## src/rtl/pong_pkg.sv

```systemverilog
// Shared Pong definitions: game state encoding, score digit width and serve counter width.
package pong_pkg;
   localparam int SCORE_W           = 4;
   localparam int WIN_SCORE_DEFAULT = 7;
   localparam int SERVE_CNT_W       = 8;

   typedef enum logic [1:0] {
      IDLE      = 2'd0,
      SERVE     = 2'd1,
      PLAY      = 2'd2,
      GAME_OVER = 2'd3
   } state_t;
endpackage

```

## src/rtl/score_keeper_if.sv

```systemverilog
// Bundle between the score keeper and its neighbours (sync gen, ball logic, renderer).
// Inputs are level or single-cycle pulses sampled on clock; outputs are registered.
interface score_keeper_if;
   import pong_pkg::*;

   logic                frame_tick;
   logic                goal_left;
   logic                goal_right;
   logic                start;
   logic [SCORE_W-1:0]  score_p1;
   logic [SCORE_W-1:0]  score_p2;
   logic                serve_hold;
   logic                game_over;
   logic                winner;
   state_t              state;

   modport slave (
      input  frame_tick, goal_left, goal_right, start,
      output score_p1, score_p2, serve_hold, game_over, winner, state
   );

   modport master (
      output frame_tick, goal_left, goal_right, start,
      input  score_p1, score_p2, serve_hold, game_over, winner, state
   );
endinterface

```

## src/rtl/rise_detect.sv

```systemverilog
// Rising-edge detector: one history flop plus an AND gate.
module rise_detect (
   input  logic clock,
   input  logic reset,
   input  logic level,
   output logic rise
);
   logic levelQ;

   always_ff @(posedge clock or posedge reset) begin
      if (reset) levelQ <= 1'b0;
      else       levelQ <= level;
   end

   assign rise = level & ~levelQ;
endmodule

```

## src/rtl/score_keeper.sv

```systemverilog
// Pong score keeper: counts points on goal rises and sequences serve delay,
// game over and restart. All outputs are registered.
module score_keeper
   import pong_pkg::*;
#(
   parameter int WIN_SCORE    = WIN_SCORE_DEFAULT,
   parameter int SERVE_FRAMES = 60
) (
   input  logic           clock,
   input  logic           reset,
   score_keeper_if.slave  bus
);
   localparam logic [SCORE_W-1:0]     WIN_VAL    = SCORE_W'(WIN_SCORE);
   localparam logic [SERVE_CNT_W-1:0] SERVE_LOAD = SERVE_CNT_W'(SERVE_FRAMES);

   state_t                 state;
   logic [SERVE_CNT_W-1:0] serveCount;
   logic [SCORE_W-1:0]     scoreP1, scoreP2, scoreP1Inc, scoreP2Inc;
   logic                   serveHold, gameOver, winner;
   logic                   riseLeft, riseRight;

   rise_detect uRiseLeft  (.clock(clock), .reset(reset), .level(bus.goal_left),  .rise(riseLeft));
   rise_detect uRiseRight (.clock(clock), .reset(reset), .level(bus.goal_right), .rise(riseRight));

   assign scoreP1Inc = scoreP1 + 1'b1;
   assign scoreP2Inc = scoreP2 + 1'b1;

   always_ff @(posedge clock or posedge reset) begin
      if (reset) begin
         state      <= IDLE;
         serveCount <= '0;
         scoreP1    <= '0;
         scoreP2    <= '0;
         serveHold  <= 1'b1;
         gameOver   <= 1'b0;
         winner     <= 1'b0;
      end else if (bus.start) begin
         // A new game starts from any state and overrides a coincident goal.
         state      <= SERVE;
         serveCount <= SERVE_LOAD;
         scoreP1    <= '0;
         scoreP2    <= '0;
         serveHold  <= 1'b1;
         gameOver   <= 1'b0;
         winner     <= 1'b0;
      end else begin
         case (state)
            SERVE: begin
               if (bus.frame_tick) begin
                  serveCount <= serveCount - 1'b1;
                  if (serveCount == SERVE_CNT_W'(1)) begin
                     state     <= PLAY;
                     serveHold <= 1'b0;
                  end
               end
            end
            PLAY: begin
               if (riseLeft || riseRight) begin
                  serveHold  <= 1'b1;
                  serveCount <= SERVE_LOAD;
                  state      <= SERVE;
                  // Simultaneous goals are a void point: re-serve with no score.
                  if (riseLeft && !riseRight) begin
                     scoreP2 <= scoreP2Inc;
                     if (scoreP2Inc == WIN_VAL) begin
                        state    <= GAME_OVER;
                        gameOver <= 1'b1;
                        winner   <= 1'b1;
                     end
                  end else if (riseRight && !riseLeft) begin
                     scoreP1 <= scoreP1Inc;
                     if (scoreP1Inc == WIN_VAL) begin
                        state    <= GAME_OVER;
                        gameOver <= 1'b1;
                        winner   <= 1'b0;
                     end
                  end
               end
            end
            default: ; // IDLE and GAME_OVER wait for start
         endcase
      end
   end

   assign bus.score_p1   = scoreP1;
   assign bus.score_p2   = scoreP2;
   assign bus.serve_hold = serveHold;
   assign bus.game_over  = gameOver;
   assign bus.winner     = winner;
   assign bus.state      = state;
endmodule

```

## src/flat_wrapper.sv

```systemverilog
// flat-port wrapper written by rule: the top's interface ports become plain ports
module score_keeper_flat import pong_pkg::*;
#(
   parameter int WIN_SCORE    = WIN_SCORE_DEFAULT,
   parameter int SERVE_FRAMES = 60
)
  (clock, reset, bus_frame_tick, bus_goal_left, bus_goal_right, bus_start, bus_score_p1, bus_score_p2, bus_serve_hold, bus_game_over, bus_winner, bus_state);
  score_keeper_if bus_i ();
  input  logic clock;
  input  logic reset;
  input wire logic [$bits(bus_i.frame_tick)-1:0] bus_frame_tick;
  input wire logic [$bits(bus_i.goal_left)-1:0] bus_goal_left;
  input wire logic [$bits(bus_i.goal_right)-1:0] bus_goal_right;
  input wire logic [$bits(bus_i.start)-1:0] bus_start;
  output wire logic [$bits(bus_i.score_p1)-1:0] bus_score_p1;
  output wire logic [$bits(bus_i.score_p2)-1:0] bus_score_p2;
  output wire logic [$bits(bus_i.serve_hold)-1:0] bus_serve_hold;
  output wire logic [$bits(bus_i.game_over)-1:0] bus_game_over;
  output wire logic [$bits(bus_i.winner)-1:0] bus_winner;
  output wire logic [$bits(bus_i.state)-1:0] bus_state;
  assign bus_i.frame_tick = bus_frame_tick;
  assign bus_i.goal_left = bus_goal_left;
  assign bus_i.goal_right = bus_goal_right;
  assign bus_i.start = bus_start;
  assign bus_score_p1 = bus_i.score_p1;
  assign bus_score_p2 = bus_i.score_p2;
  assign bus_serve_hold = bus_i.serve_hold;
  assign bus_game_over = bus_i.game_over;
  assign bus_winner = bus_i.winner;
  assign bus_state = bus_i.state;
  score_keeper #(.WIN_SCORE(WIN_SCORE), .SERVE_FRAMES(SERVE_FRAMES)) u_core (.clock(clock), .reset(reset), .bus(bus_i));
endmodule
```

## config.mk

```make
export PLATFORM = ihp-sg13g2
export DESIGN_NAME = score_keeper_flat
export DESIGN_NICKNAME = d
export VERILOG_FILES = /design/src/rtl/pong_pkg.sv /design/src/rtl/score_keeper_if.sv /design/src/rtl/rise_detect.sv /design/src/rtl/score_keeper.sv /design/src/flat_wrapper.sv
export SDC_FILE = /design/constraint.sdc
export NUM_CORES = 1
export LEC_CHECK = 0
export BUFFER_PORTS_ARGS = -buffer_cell sg13g2_buf_4
export CAP_MARGIN = 40
export CORE_AREA = 20 20 83 86
export DETAILED_ROUTE_END_ITERATION = 12
export DIE_AREA = 0 0 103 106
export GPL_TIMING_DRIVEN = 0
export HOLD_SLACK_MARGIN = 0.05
export MAX_ROUTING_LAYER = Metal4
export PLACE_DENSITY = 0.83
export SETUP_SLACK_MARGIN = 0.4
export SYNTH_ARGS = -nofsm -noshare
export SYNTH_HDL_FRONTEND = slang
export SYNTH_SLANG_ARGS = --single-unit
export TNS_END_PERCENT = 10
```

## constraint.sdc

```tcl
create_clock -name clock -period 1.3 [get_ports clock]
set_input_delay 0.325 -clock clock [delete_from_list [all_inputs] [get_ports clock]]
set_output_delay 0.325 -clock clock [all_outputs]
set_load 0.02 [all_outputs]
```

==> results by group, run 1 <==
Worst setup path
  – Worst Setup SP: bus_goal_left
  – Reg-to-reg setup timing slack: 0.19 ns
  – CP peak stage delay: 0.23 ns
  – CP top delay family: simple AND/OR/NAND/NOR gates
  – Critical R2R Launch: u_core.bus.state[1]$_DFFE_PP0P_
  – Worst reg2reg endpoint: u_core.bus.serve_hold$_DFFE_PP1P_
  – Crit Path Class: in -> reg
  – CP cell instances: buf_4, nor2b_2, nor4_2, buf_2, nor4_2, buf_1, nand3_1, a21oi_2
  – WP buf/inv: 3
  – Worst path slowest cell: nor4_2
  – Worst setup EP type: register
  – Arrival @ worst endpoint: around 1.2 ns
  – Crit path top cell by count: nor4_2
  – Stages on worst setup path: 8
  – Critical path startpoint category: input port
  – Required @ worst endpoint: 1.38 ns
  – Worst Reg-to-Reg Cells: 6
  – Worst Setup EP: u_core.serveCount[7]$_DFFE_PP0P_
  – Max FO, Critical Path: 5

Yosys
  – Simple-Gate Fraction of Synth Area: 0.252
  – Most frequent cell after synthesis: dfrbpq_1
  – Sequential cell area fraction in the yosys report: 0.539
  – Syn. warnings: 1
  – Ys flop type: dfrbpq_1
  – Avg Synthesized Cell Area: roughly 18 um^2
  – Synth top area cells: dfrbpq_1 54%, nor2_1 4.9%, nor3_1 3.9%, a21o_1 3.6%, xor2_1 3.5%
  – Synth top area share: 0.539
  – Yosys top cell by area: dfrbpq_1
  – XOR/XNOR Fraction of Synth Area: 0.0625
  – Largest family of logic cells by synthesized area: simple AND/OR/NAND/NOR gates
  – Mux contribution to synthesized area: 0.0260
  – Post-synth top cells: 23 x dfrbpq_1, 14 x nor2_1, 10 x inv_1
  – Unique masters post-synth: 30
  – Net Count, Synth: 124
  – Compound-Gate Fraction of Synth Area: 0.0842
  – Syn Std Cell Area: 0.00209 mm^2
  – Seq cells post-synth: 23
  – Post-Syn Instances: 118

Final layout
  – Share of layout cells above drive strength 1: 0.244
  – Area grow syn2layout: 26.3%
  – Register area: 0.00113 mm^2
  – Area occupied by multi-input gates: 922 um^2
  – FILL cells: 160
  – Antenna diodes: 0
  – Nets: 175
  – Final core utilization: 0.700

Pwr
  – Sw Ratio: 0.224
  – Power share of the combinational group: 0.236
  – Sw Pwr: 395 uW
  – Static leakage: 0.0913 uW
  – Clock group share of total power: 0.125
  – Pwr/cell area: about 670 mW/mm^2
  – P_int: 1370 uW
  – Worst VDD drop: roughly 5100 uV
  – Sequential share of power: 0.639
  – Total power: between 1500 and 2000 uW

Global routing
  – Total track usage: 0.0762
  – Initial antenna violation count: 0
  – Largest net degree at the start of global routing: 9
  – First-pass GRT wire length: 6290 um
  – Number of global-route vias before repair: 999
  – GR Overflow Total: 0

Floorplanning
  – Die area: 0.0109 mm^2
  – DIE WIDTH: between 100 and 150 um
  – Taps Inserted: 0
  – Core box area: 0.00377 mm^2
  – Die Span Y: 106 um
  – # IOs: 19
  – Initial cell density of the core: 0.554
  – Row cnt: 16

Placement
  – Setup slack at placement: -0.0292 ns
  – Global placement routability congestion: 0.586
  – DPL Wire Length: approximately 2600 um
  – I/O Buffers: 18

Timing
  – Setup WS post-layout: between 0.15 and 0.2 ns
  – Slew HR: 0.909
  – Fin. max-slew vios: 0
  – RSZ-0062 raised after global routing: yes
  – Clock Skew: 0.0108 ns
  – Worst-Margin Slew: 0.227 ns
  – Final Setup Violations: 0
  – Final worst path period share: 0.863
  – Max-fanout violation count: 0
  – Fin. Hold Viols: 0
  – Min cycle time layout: ~1.1 ns
  – Fmax: between 0.8 and 0.9 GHz

Clock network
  – CTS Buffer Depth: 2
  – Hold Buf Count CTS: 0
  – Total CTS buffers: 5
  – TritonCTS clock tree: done
  – Clk pin slew, worst setup/hold paths: 0.06 ns
  – Root Buffer: buf_2
  – Clk sink count: 23
  – H-tree Lvls: 2
  – Skew-Pair Late Insertion Delay: 0.20 ns

Detailed routing
  – Pre-Repair DR Iteration Count: 4
  – Total Wirelength: 3810 um
  – # DRC: 0
  – Vias per std cell: 6.05
  – Via count: 1017
  – Antenna Nets Post-Route: 0
  – DR iter-0 viols: 84
  – DR WL/cell: 22.7 um

Outcome
  – Outcome: complete, no violations

Flow run
  – Max Cap Viol: 0

Min path
  – Hold WC Path Type: in -> reg
[power by group through the flow]
stage / clock network [uW] / registers (uW) / logic [uW]
after floorplan: 0 / 1140 / 220
after global placement: 0 / 1140 / 330
after detailed placement: 0 / 1140 / 341
after CTS: 228 / 1120 / 391
after global routing: 251 / 1130 / 455
final: 221 / 1130 / 417
[cell type report]
type / instances / share of cell area
timing repair buffer: 44 / 0.174
inverter: 10 / 0.0206
multi-input combinational: 83 / 0.349
sequential: 23 / 0.429
clock inverter: 1 / 0.00206
buffer: 2 / 0.00825
clock buffer: 5 / 0.0172
[metal layers]
layer   GRT usage  vias to the layer above  wire (um)
Metal1          -                      525          -
Metal5          -                        -          0
Metal3     0.0724                       17       1480
Metal4          0                        0         74
Metal2      0.158                      475       2260
[cell families (layout without fill, tap and decap cells)]
kind of cell | after synthesis | in the layout
AOI/OAI and AO/OA | 16 | 16
xor gates and xnor gates | 9 | 9
buffers and inverters | 12 | 62
muxes | 3 | 3
DFF | 23 | 23
and+or+nand+nor | 55 | 55
[registers in the layout, summed over array words and instances, names as in the netlist]
name and count:
u_core.uRiseRight.levelQ 1, u_core.bus.game_over 1, u_core.serveCount 8, u_core.bus.state 2
u_core.bus.score_p1 4, u_core.bus.score_p2 4, u_core.bus.serve_hold 1, u_core.uRiseLeft.levelQ 1
u_core.bus.winner 1
[layout by cell type, fill, tap and decap left out]
cell      count
a21o_1        6
a21oi_1       5
a21oi_2       1
a221oi_1      1
a22oi_1       2
and2_1        1
and3_2        1
buf_1        25
buf_2         6
buf_4        20
dfrbpq_1     20
dfrbpq_2      3
inv_1        11
mux2_1        3
nand2_1       5
nand2b_1      3
nand2b_2      1
nand3_1       5
nand3b_1      1
nand4_1       2
nor2_1       14
nor2b_1       1
nor2b_2       2
nor3_1        7
nor3_2        2
nor4_1        2
nor4_2        3
o21ai_1       1
or2_1         2
or2_2         1
or3_1         1
or3_2         1
xnor2_1       4
xor2_1        5
[timing repair]
action	in CTS	in global routing
setup buffers	14	6
gates cloned	0	0
pin swaps	5	6
setup endpoints to repair	26	32
gates resized for setup	3	2
[worst min-delay path by stage]
stage / start / endpoint / slack [ns] / cells after the start
2_1_floorplan: u_core.bus.serve_hold$_DFFE_PP1P_ / u_core.bus.serve_hold$_DFFE_PP1P_ / 0.30 / 1
3_3_place_gp: u_core.bus.game_over$_DFFE_PP0P_ / u_core.bus.game_over$_DFFE_PP0P_ / 0.28 / 2
3_5_place_dp: u_core.bus.game_over$_DFFE_PP0P_ / u_core.bus.game_over$_DFFE_PP0P_ / 0.29 / 2
4_1_cts: bus_goal_right / u_core.uRiseRight.levelQ$_DFF_PP0_ / 0.21 / 1
5_1_grt: bus_goal_right / u_core.uRiseRight.levelQ$_DFF_PP0_ / 0.19 / 1
6_report: bus_goal_right / u_core.uRiseRight.levelQ$_DFF_PP0_ / 0.22 / 1
[metrics by stage]
stage	TNS [ns]	hold slack, ns	instances	cell area (um^2)
after floorplan	0	0.299	118	2110
after global placement	0	0.281	136	2370
after detailed placement	-0.0351	0.292	142	2410
after CTS	0	0.212	162	2590
after global routing	0	0.194	168	2640
final	0	0.219	168	2640
No activity file was read; power rests on OpenSTA's default activity.
==> run 2: changes to the inputs <==
==> constraint.sdc (replaced) <==
create_clock -name clock -period 1.3 [get_ports clock]
set_input_delay 0.26 -clock clock [delete_from_list [all_inputs] [get_ports clock]]
set_output_delay 0.26 -clock clock [all_outputs]
set_load 0.02 [all_outputs]
==> run 2 against run 1 <==
Compared with the run above:
- non-clock buffer count down 2
- fmax up 0.40%
- largest power group unchanged
- global-route usage down 0.16 points
- register-to-register slack about the same
- count of clock-buffer cells in the layout up 2
- critical path type is now reg -> reg
- utilization down 0.72 points
- cell count unchanged
==> results by group, run 2 (synthesis gave the netlist of run 1 again) <==
Worst setup path
  – Crit Path Class: reg -> reg
  – Arrival @ worst endpoint: 1.20 ns (about the same)
  – Required @ worst endpoint: 1.38 ns (about the same)
  – Worst setup EP type: register
  – Critical path startpoint category: register
  – CP top delay family: simple AND/OR/NAND/NOR gates
  – Max FO, Critical Path: 4 (-1)
  – Worst path slowest cell: nor4_2
  – WP buf/inv: 0 (-3)
  – CP peak stage delay: 0.22 ns (about the same)
  – CP cell instances: nand2b_2, nor4_2, or2_2, a21o_1, mux2_1

Final layout
  – Area occupied by multi-input gates: 905 um^2 (-1.8%)
  – Nets: 173 (-1.1%)
  – Antenna diodes: 0 (unchanged)
  – Largest register FFs: 8 (unchanged)
  – Most common cell after layout, fill and taps aside: buf_1
  – FILL cells: 161 (+0.63%)
  – Final core utilization: 0.692 (-0.00721)
  – Share of layout cells above drive strength 1: 0.214 (-0.0298)
  – Area grow syn2layout: 25.0%
  – Register area: 0.00113 mm^2 (-0.16%)
  – Post-route cell area: 0.00261 mm^2 (-1.0%)
  – Biggest register: u_core.serveCount
  – Most frequent cells in the layout: 27 x buf_1, 21 x dfrbpq_1, 19 x buf_4

Clock network
  – Hold Buf Count CTS: 0 (unchanged)
  – Clk sink count: 23 (unchanged)
  – Clk pin slew, worst setup/hold paths: 0.07 ns (about the same)
  – H-tree Lvls: 2 (unchanged)
  – Total CTS buffers: 5 (unchanged)
  – Root Buffer: buf_2
  – Skew-Pair Late Insertion Delay: 0.20 ns (about the same)
  – CTS Buffer Depth: 2 (unchanged)
  – TritonCTS clock tree: done

Pwr
  – Worst VDD drop: 5580 uV (+9.6%)
  – Pwr/cell area: 670 mW/mm^2 (+0.18%)
  – Total power: 1750 uW (-0.85%)
  – Static leakage: 0.0915 uW (+0.16%)

Timing
  – Max-fanout violation count: 0 (unchanged)
  – Fin. max-slew vios: 0 (unchanged)
  – Fin. Hold Viols: 0 (unchanged)
  – Min cycle time layout: 1.12 ns (-0.00445 ns)
  – Final worst path period share: 0.860 (-0.00343)
  – Slew HR: 0.898 (-0.0110)
  – Final Setup Violations: 0 (unchanged)
  – Worst-Margin Slew: 0.255 ns (+0.0275 ns)
  – RSZ-0062 raised after global routing: yes
  – Fmax: 0.895 GHz (+0.40%)
  – Clock Skew: 0.00753 ns (-0.00328 ns)

Global routing
  – GR Overflow Total: 0 (unchanged)
  – Total track usage: 0.0746 (-0.00162)
  – Number of global-route vias before repair: 973 (-2.6%)
  – First-pass GRT wire length: 6230 um (-1.0%)
  – Largest net degree at the start of global routing: 9 (unchanged)
  – Initial antenna violation count: 0 (unchanged)

Floorplanning
  – Die Span Y: 106 um (unchanged)
  – Core box area: 0.00377 mm^2 (unchanged)
  – Taps Inserted: 0 (unchanged)
  – Row cnt: 16 (unchanged)
  – Initial cell density of the core: 0.554 (unchanged)
  – Die area: 0.0109 mm^2 (unchanged)
  – # IOs: 19 (unchanged)
  – DIE WIDTH: 103 um (unchanged)

Detailed routing
  – Total Wirelength: 3840 um (+0.68%)
  – Via count: 1003 (-1.4%)
  – DR iter-0 viols: 45 (-46%)
  – # DRC: 0 (unchanged)
  – Pre-Repair DR Iteration Count: 4 (unchanged)
  – DR WL/cell: 22.9 um (+0.68%)
  – Vias per std cell: 5.97 (-1.4%)
  – Antenna Nets Post-Route: 0 (unchanged)

Placement
  – Global placement routability congestion: 0.613 (+4.7%)
  – DPL Wire Length: 2840 um (+7.7%)
  – Area after DPL: 0.00240 mm^2 (-0.53%)
  – I/O Buffers: 18 (unchanged)

Min path
  – Hold WC Path Type: in -> reg

Flow run
  – Max Cap Viol: 0 (unchanged)

Outcome
  – Outcome: complete, no violations
run 2: cell count changes in the layout (fill, tap and decap cells not counted):
cell      previous run  this run
buf_2                6         5
nor4_1               2         3
nor4_2               3         2
buf_4               20        19
buf_1               25        27
a21oi_1              5         6
dfrbpq_1            20        21
dfrbpq_2             3         2
a21oi_2              1         0
run 2: metal layers:
layer | share of wire | track usage | up-vias | wire (um)
Metal3 | 0.40 | 0.0721 | 32 | 1530
Metal2 | 0.56 | 0.152 | 448 | 2160
Metal4 | 0.040 | 0.000920 | 0 | 153
Metal5 | 0 | - | - | 0
Metal1 | - | - | 523 | -
run 2: area by class of cell:
cell class,count,area share
Clock inverter,1,0.00208
Multi-Input combinational cell,83,0.347
Timing Repair Buffer,42,0.167
Sequential cell,23,0.433
Buffer,2,0.00833
Clock buffer,7,0.0229
Inverter,10,0.0208
run 2: worst paths after layout:
check	startpoint	to	slack, ns	depth (start not counted)
setup / recovery	u_core.bus.state[0]$_DFFE_PP0P_	u_core.bus.serve_hold$_DFFE_PP1P_	0.18	5
hold / removal	bus_goal_right	u_core.uRiseRight.levelQ$_DFF_PP0_	0.15	1
setup reg to reg	u_core.bus.state[0]$_DFFE_PP0P_	u_core.bus.serve_hold$_DFFE_PP1P_	0.18	5
hold reg to reg	u_core.bus.winner$_DFFE_PP0P_	u_core.bus.winner$_DFFE_PP0P_	0.33	1
max in group asynchronous	reset	u_core.serveCount[2]$_DFFE_PP0P_	0.56	4
min in group asynchronous	reset	u_core.serveCount[0]$_DFFE_PP0P_	0.43	3
run 2: through the flow:
step / std cells / hold slack (ns) / setup WS (ns) / TNS [ns]
6_report: 168 / 0.150 / 0.182 / 0
5_1_grt: 168 / 0.128 / 0.106 / 0
4_1_cts: 163 / 0.144 / 0.181 / 0
3_5_place_dp: 142 / 0.313 / -0.0581 / -0.0581
3_3_place_gp: 136 / 0.285 / 0.0248 / 0
2_1_floorplan: 118 / 0.292 / 0.201 / 0
run 2: report_power, final:
group / internal (uW) / switching [uW]
Sequential: 1070 / 51.2
Combinational: 209 / 183
Clock: 96.3 / 144
run 2: worst register-to-register path, stage by stage, from the launching register on:
cell      delay (ns)
dfrbpq_2        0.20
nand2b_2        0.13
nor4_2          0.22
or2_2           0.17
a21o_1          0.11
mux2_1          0.17
run 2: repair_timing:
item	in CTS	in global routing
pin swaps	4	4
setup buffers	13	5
hold endpoints to repair	0	0
endpoints found under the setup margin	21	22
gates resized for setup	2	0
==> run 3: changes to the inputs <==
Settings changed: CORE_AREA 20 20 83 86 to not set, CORE_MARGIN set to 20, CORE_UTILIZATION set to 45, DIE_AREA 0 0 103 106 to not set, PLACE_DENSITY 0.83 to 0.72, SYNTH_HIERARCHICAL set to 1.
==> run 3 against run 2 <==
Compared with the run above:
- via count down 4.0%
- synthesized area down 0.17%
- wire length fell by 4.5%
- power shrank 27%
- sequential share of layout area rose by 1.4 points
==> results by group, run 3 <==
Outcome
  – Outcome: complete, no violations

Timing
  – Clock Skew: 0.00736 ns (-0.000179 ns)
  – Min cycle time layout: 1.06 ns (-0.0620 ns)
  – TNS Setup: 0 ns (unchanged)
  – Final worst path period share: 0.812 (-0.0477)
  – RSZ-0062 raised after global routing: yes
  – Fin. Hold Viols: 0 (unchanged)
  – Slew HR: 0.896 (-0.00272)
  – Max-fanout violation count: 0 (unchanged)
  – WHS: 0.139 ns (-0.0116 ns)
  – Setup WS post-layout: 0.244 ns (+0.0620 ns)
  – Final Setup Violations: 0 (unchanged)
  – Worst-Margin Slew: 0.261 ns (+0.00682 ns)
  – Fin. max-slew vios: 0 (unchanged)
  – Fmax: 0.947 GHz (+5.9%)

Yosys
  – Syn Std Cell Area: 0.00209 mm^2 (-0.17%)
  – Net Count, Synth: 129 (+4.0%)
  – Avg Synthesized Cell Area: 17.0 um^2 (-4.2%)
  – Post-Syn Instances: 123 (+4.2%)
  – Syn. warnings: 6 (+5)
  – Yosys top cell by area: dfrbpq_1
  – Synth top area share: 0.540 (+0.000918)
  – Ys flop type: dfrbpq_1
  – Sequential cell area fraction in the yosys report: 0.540 (+0.000918)
  – Synth top area cells: dfrbpq_1 54%, nor2_1 4.9%, a21oi_1 3.9%, xor2_1 3.5%, inv_1 3.1%
  – Post-synth top cells: 23 x dfrbpq_1, 14 x nor2_1, 12 x inv_1
  – Unique masters post-synth: 24 (-20%)
  – Most frequent cell after synthesis: dfrbpq_1
  – Seq cells post-synth: 23 (unchanged)

Final layout
  – Most frequent cells in the layout: 21 x dfrbpq_1, 18 x buf_4, 14 x nor2_1
  – Nets: 168 (-2.9%)
  – Most common cell after layout, fill and taps aside: dfrbpq_1
  – Antenna diodes: 0 (unchanged)
  – Biggest register: u_core/serveCount
  – Final Non-Filler Cells: 161 (-4.2%)
  – Area grow syn2layout: 21.3%
  – Largest register FFs: 8 (unchanged)
  – Share of layout cells above drive strength 1: 0.211 (-0.00311)

Worst setup path
  – Crit Path Class: reg -> reg
  – Arrival @ worst endpoint: 1.12 ns (-0.08 ns)
  – Critical path startpoint category: register
  – Max FO, Critical Path: 6 (+2)
  – Required @ worst endpoint: 1.37 ns (about the same)
  – Worst setup EP type: register

Detailed routing
  – Total Wirelength: 3670 um (-4.5%)
  – Via count: 963 (-4.0%)
  – DR iter-0 viols: 53 (+18%)
  – Pre-Repair DR Iteration Count: 4 (unchanged)
  – Vias per std cell: 5.98 (+0.19%)
  – DR WL/cell: 22.8 um (-0.33%)
  – # DRC: 0 (unchanged)
  – Antenna Nets Post-Route: 0 (unchanged)

Pwr
  – Pwr/cell area: 506 mW/mm^2 (-25%)
  – Total power: 1280 uW (-27%)
  – Static leakage: 0.126 uW (+37%)
  – Worst VDD drop: 2220 uV (-60%)

Clock network
  – CTS Buffer Depth: 2 (unchanged)
  – Clk sink count: 23 (unchanged)
  – H-tree Lvls: 2 (unchanged)
  – Hold Buf Count CTS: 0 (unchanged)
  – Total CTS buffers: 5 (unchanged)
  – TritonCTS clock tree: done
  – Root Buffer: buf_2
  – Clk pin slew, worst setup/hold paths: 0.07 ns (about the same)
  – Skew-Pair Late Insertion Delay: 0.21 ns (about the same)

Floorplanning
  – Taps Inserted: 0 (unchanged)
  – # IOs: 19 (unchanged)
  – Core box area: 0.00435 mm^2 (+15%)
  – Die Span Y: 108 um (+2.0%)
  – Die area: 0.0117 mm^2 (+7.0%)
  – DIE WIDTH: 108 um (+4.9%)
  – Initial cell density of the core: 0.480 (-0.0741)
  – Row cnt: 17 (+1)

Placement
  – DPL Wire Length: 2730 um (-3.9%)
  – Global placement routability congestion: 0.620 (+1.0%)
  – Setup slack at placement: -0.0575 ns (+0.000588 ns)
  – I/O Buffers: 18 (unchanged)
  – Inst Count DP: 146 (+2.8%)

Global routing
  – GR Overflow Total: 0 (unchanged)
  – Largest net degree at the start of global routing: 9 (unchanged)
  – Total track usage: 0.0665 (-0.00803)
  – Initial antenna violation count: 0 (unchanged)
  – First-pass GRT wire length: 6240 um (+0.22%)
  – Number of global-route vias before repair: 1014 (+4.2%)

Flow run
  – Max Cap Viol: 0 (unchanged)

Min path
  – Hold WC Path Type: in -> reg
==> run 3: changes by cell type after synthesis, moves of 3 or more <==
cell / delta
o21ai_1: +5
and3_1: +3
a21oi_1: +3
nor3_1: -7
nor2b_1: +3
==> run 3: path summary, 6_finish.rpt <==
kind | start | to | slack, ns | cells past startpoint
max in group asynchronous | reset | u_core/bus.score_p1[2]$_DFFE_PP0P_ | 0.50 | 4
setup / recovery | u_core/uRiseLeft/levelQ$_DFF_PP0_ | u_core/bus.state[1]$_DFFE_PP0P_ | 0.24 | 7
min in group asynchronous | reset | u_core/uRiseRight/levelQ$_DFF_PP0_ | 0.25 | 2
hold / removal | bus_goal_right | u_core/uRiseRight/levelQ$_DFF_PP0_ | 0.14 | 1
setup reg to reg | u_core/uRiseLeft/levelQ$_DFF_PP0_ | u_core/bus.state[1]$_DFFE_PP0P_ | 0.24 | 7
hold reg to reg | u_core/bus.game_over$_DFFE_PP0P_ | u_core/bus.game_over$_DFFE_PP0P_ | 0.30 | 2
==> run 3: kinds of logic after synthesis <==
group,Yosys count,share of synthesized area
XOR/XNOR,9,0.0626
AO/OA/AOI/OAI,22,0.110
flip-flops,23,0.540
multiplexers,1,0.00870
buffers and inverters,15,0.0435
AND/OR/NAND/NOR,53,0.235
==> run 3: worst max-delay path: stages, from the launching register on <==
cell and delay, ns:
dfrbpq_1 0.20, nor2b_2 0.04, buf_2 0.09, buf_1 0.08
nor2b_1 0.17, and3_1 0.17, nor2_1 0.05, a221oi_1 0.13
==> run 3: routing by layer <==
metal   up-vias  global-route usage  routed length [um]
Metal1      515                   -                   -
Metal2      434               0.127                2020
Metal3       14              0.0714                1620
Metal4        0                   0                  24
Metal5        -                   -                   0
==> run 3: through the flow <==
step                area (um^2)   util
floorplan                  2090      -
global placement           2350  0.540
detailed placement         2380  0.548
CTS                        2530  0.582
global route               2530  0.582
finish                     2530  0.582
==> run 3: where the power goes <==
part           internal (uW)  switching, uW  total, uW
sequential               950           10.4        960
clock                   79.4            152        232
combinational           41.7           45.9       87.6
total                   1070            209       1280
==> run 3: area by class of cell <==
cell class / count / area [um^2]
fill: 245 / 1820
buffer: 3 / 25.4
clock inverter: 1 / 5.44
timing repair buffer: 32 / 383
clock buffer: 5 / 45.4
sequential: 23 / 1130
multi-input combinational: 85 / 876
inverter: 12 / 65.3
==> run 3: repair_timing <==
action	in CTS	in global routing
resized for setup	4	1
pin swaps	2	1
endpoints found under the setup margin	18	22
setup buffers	9	0
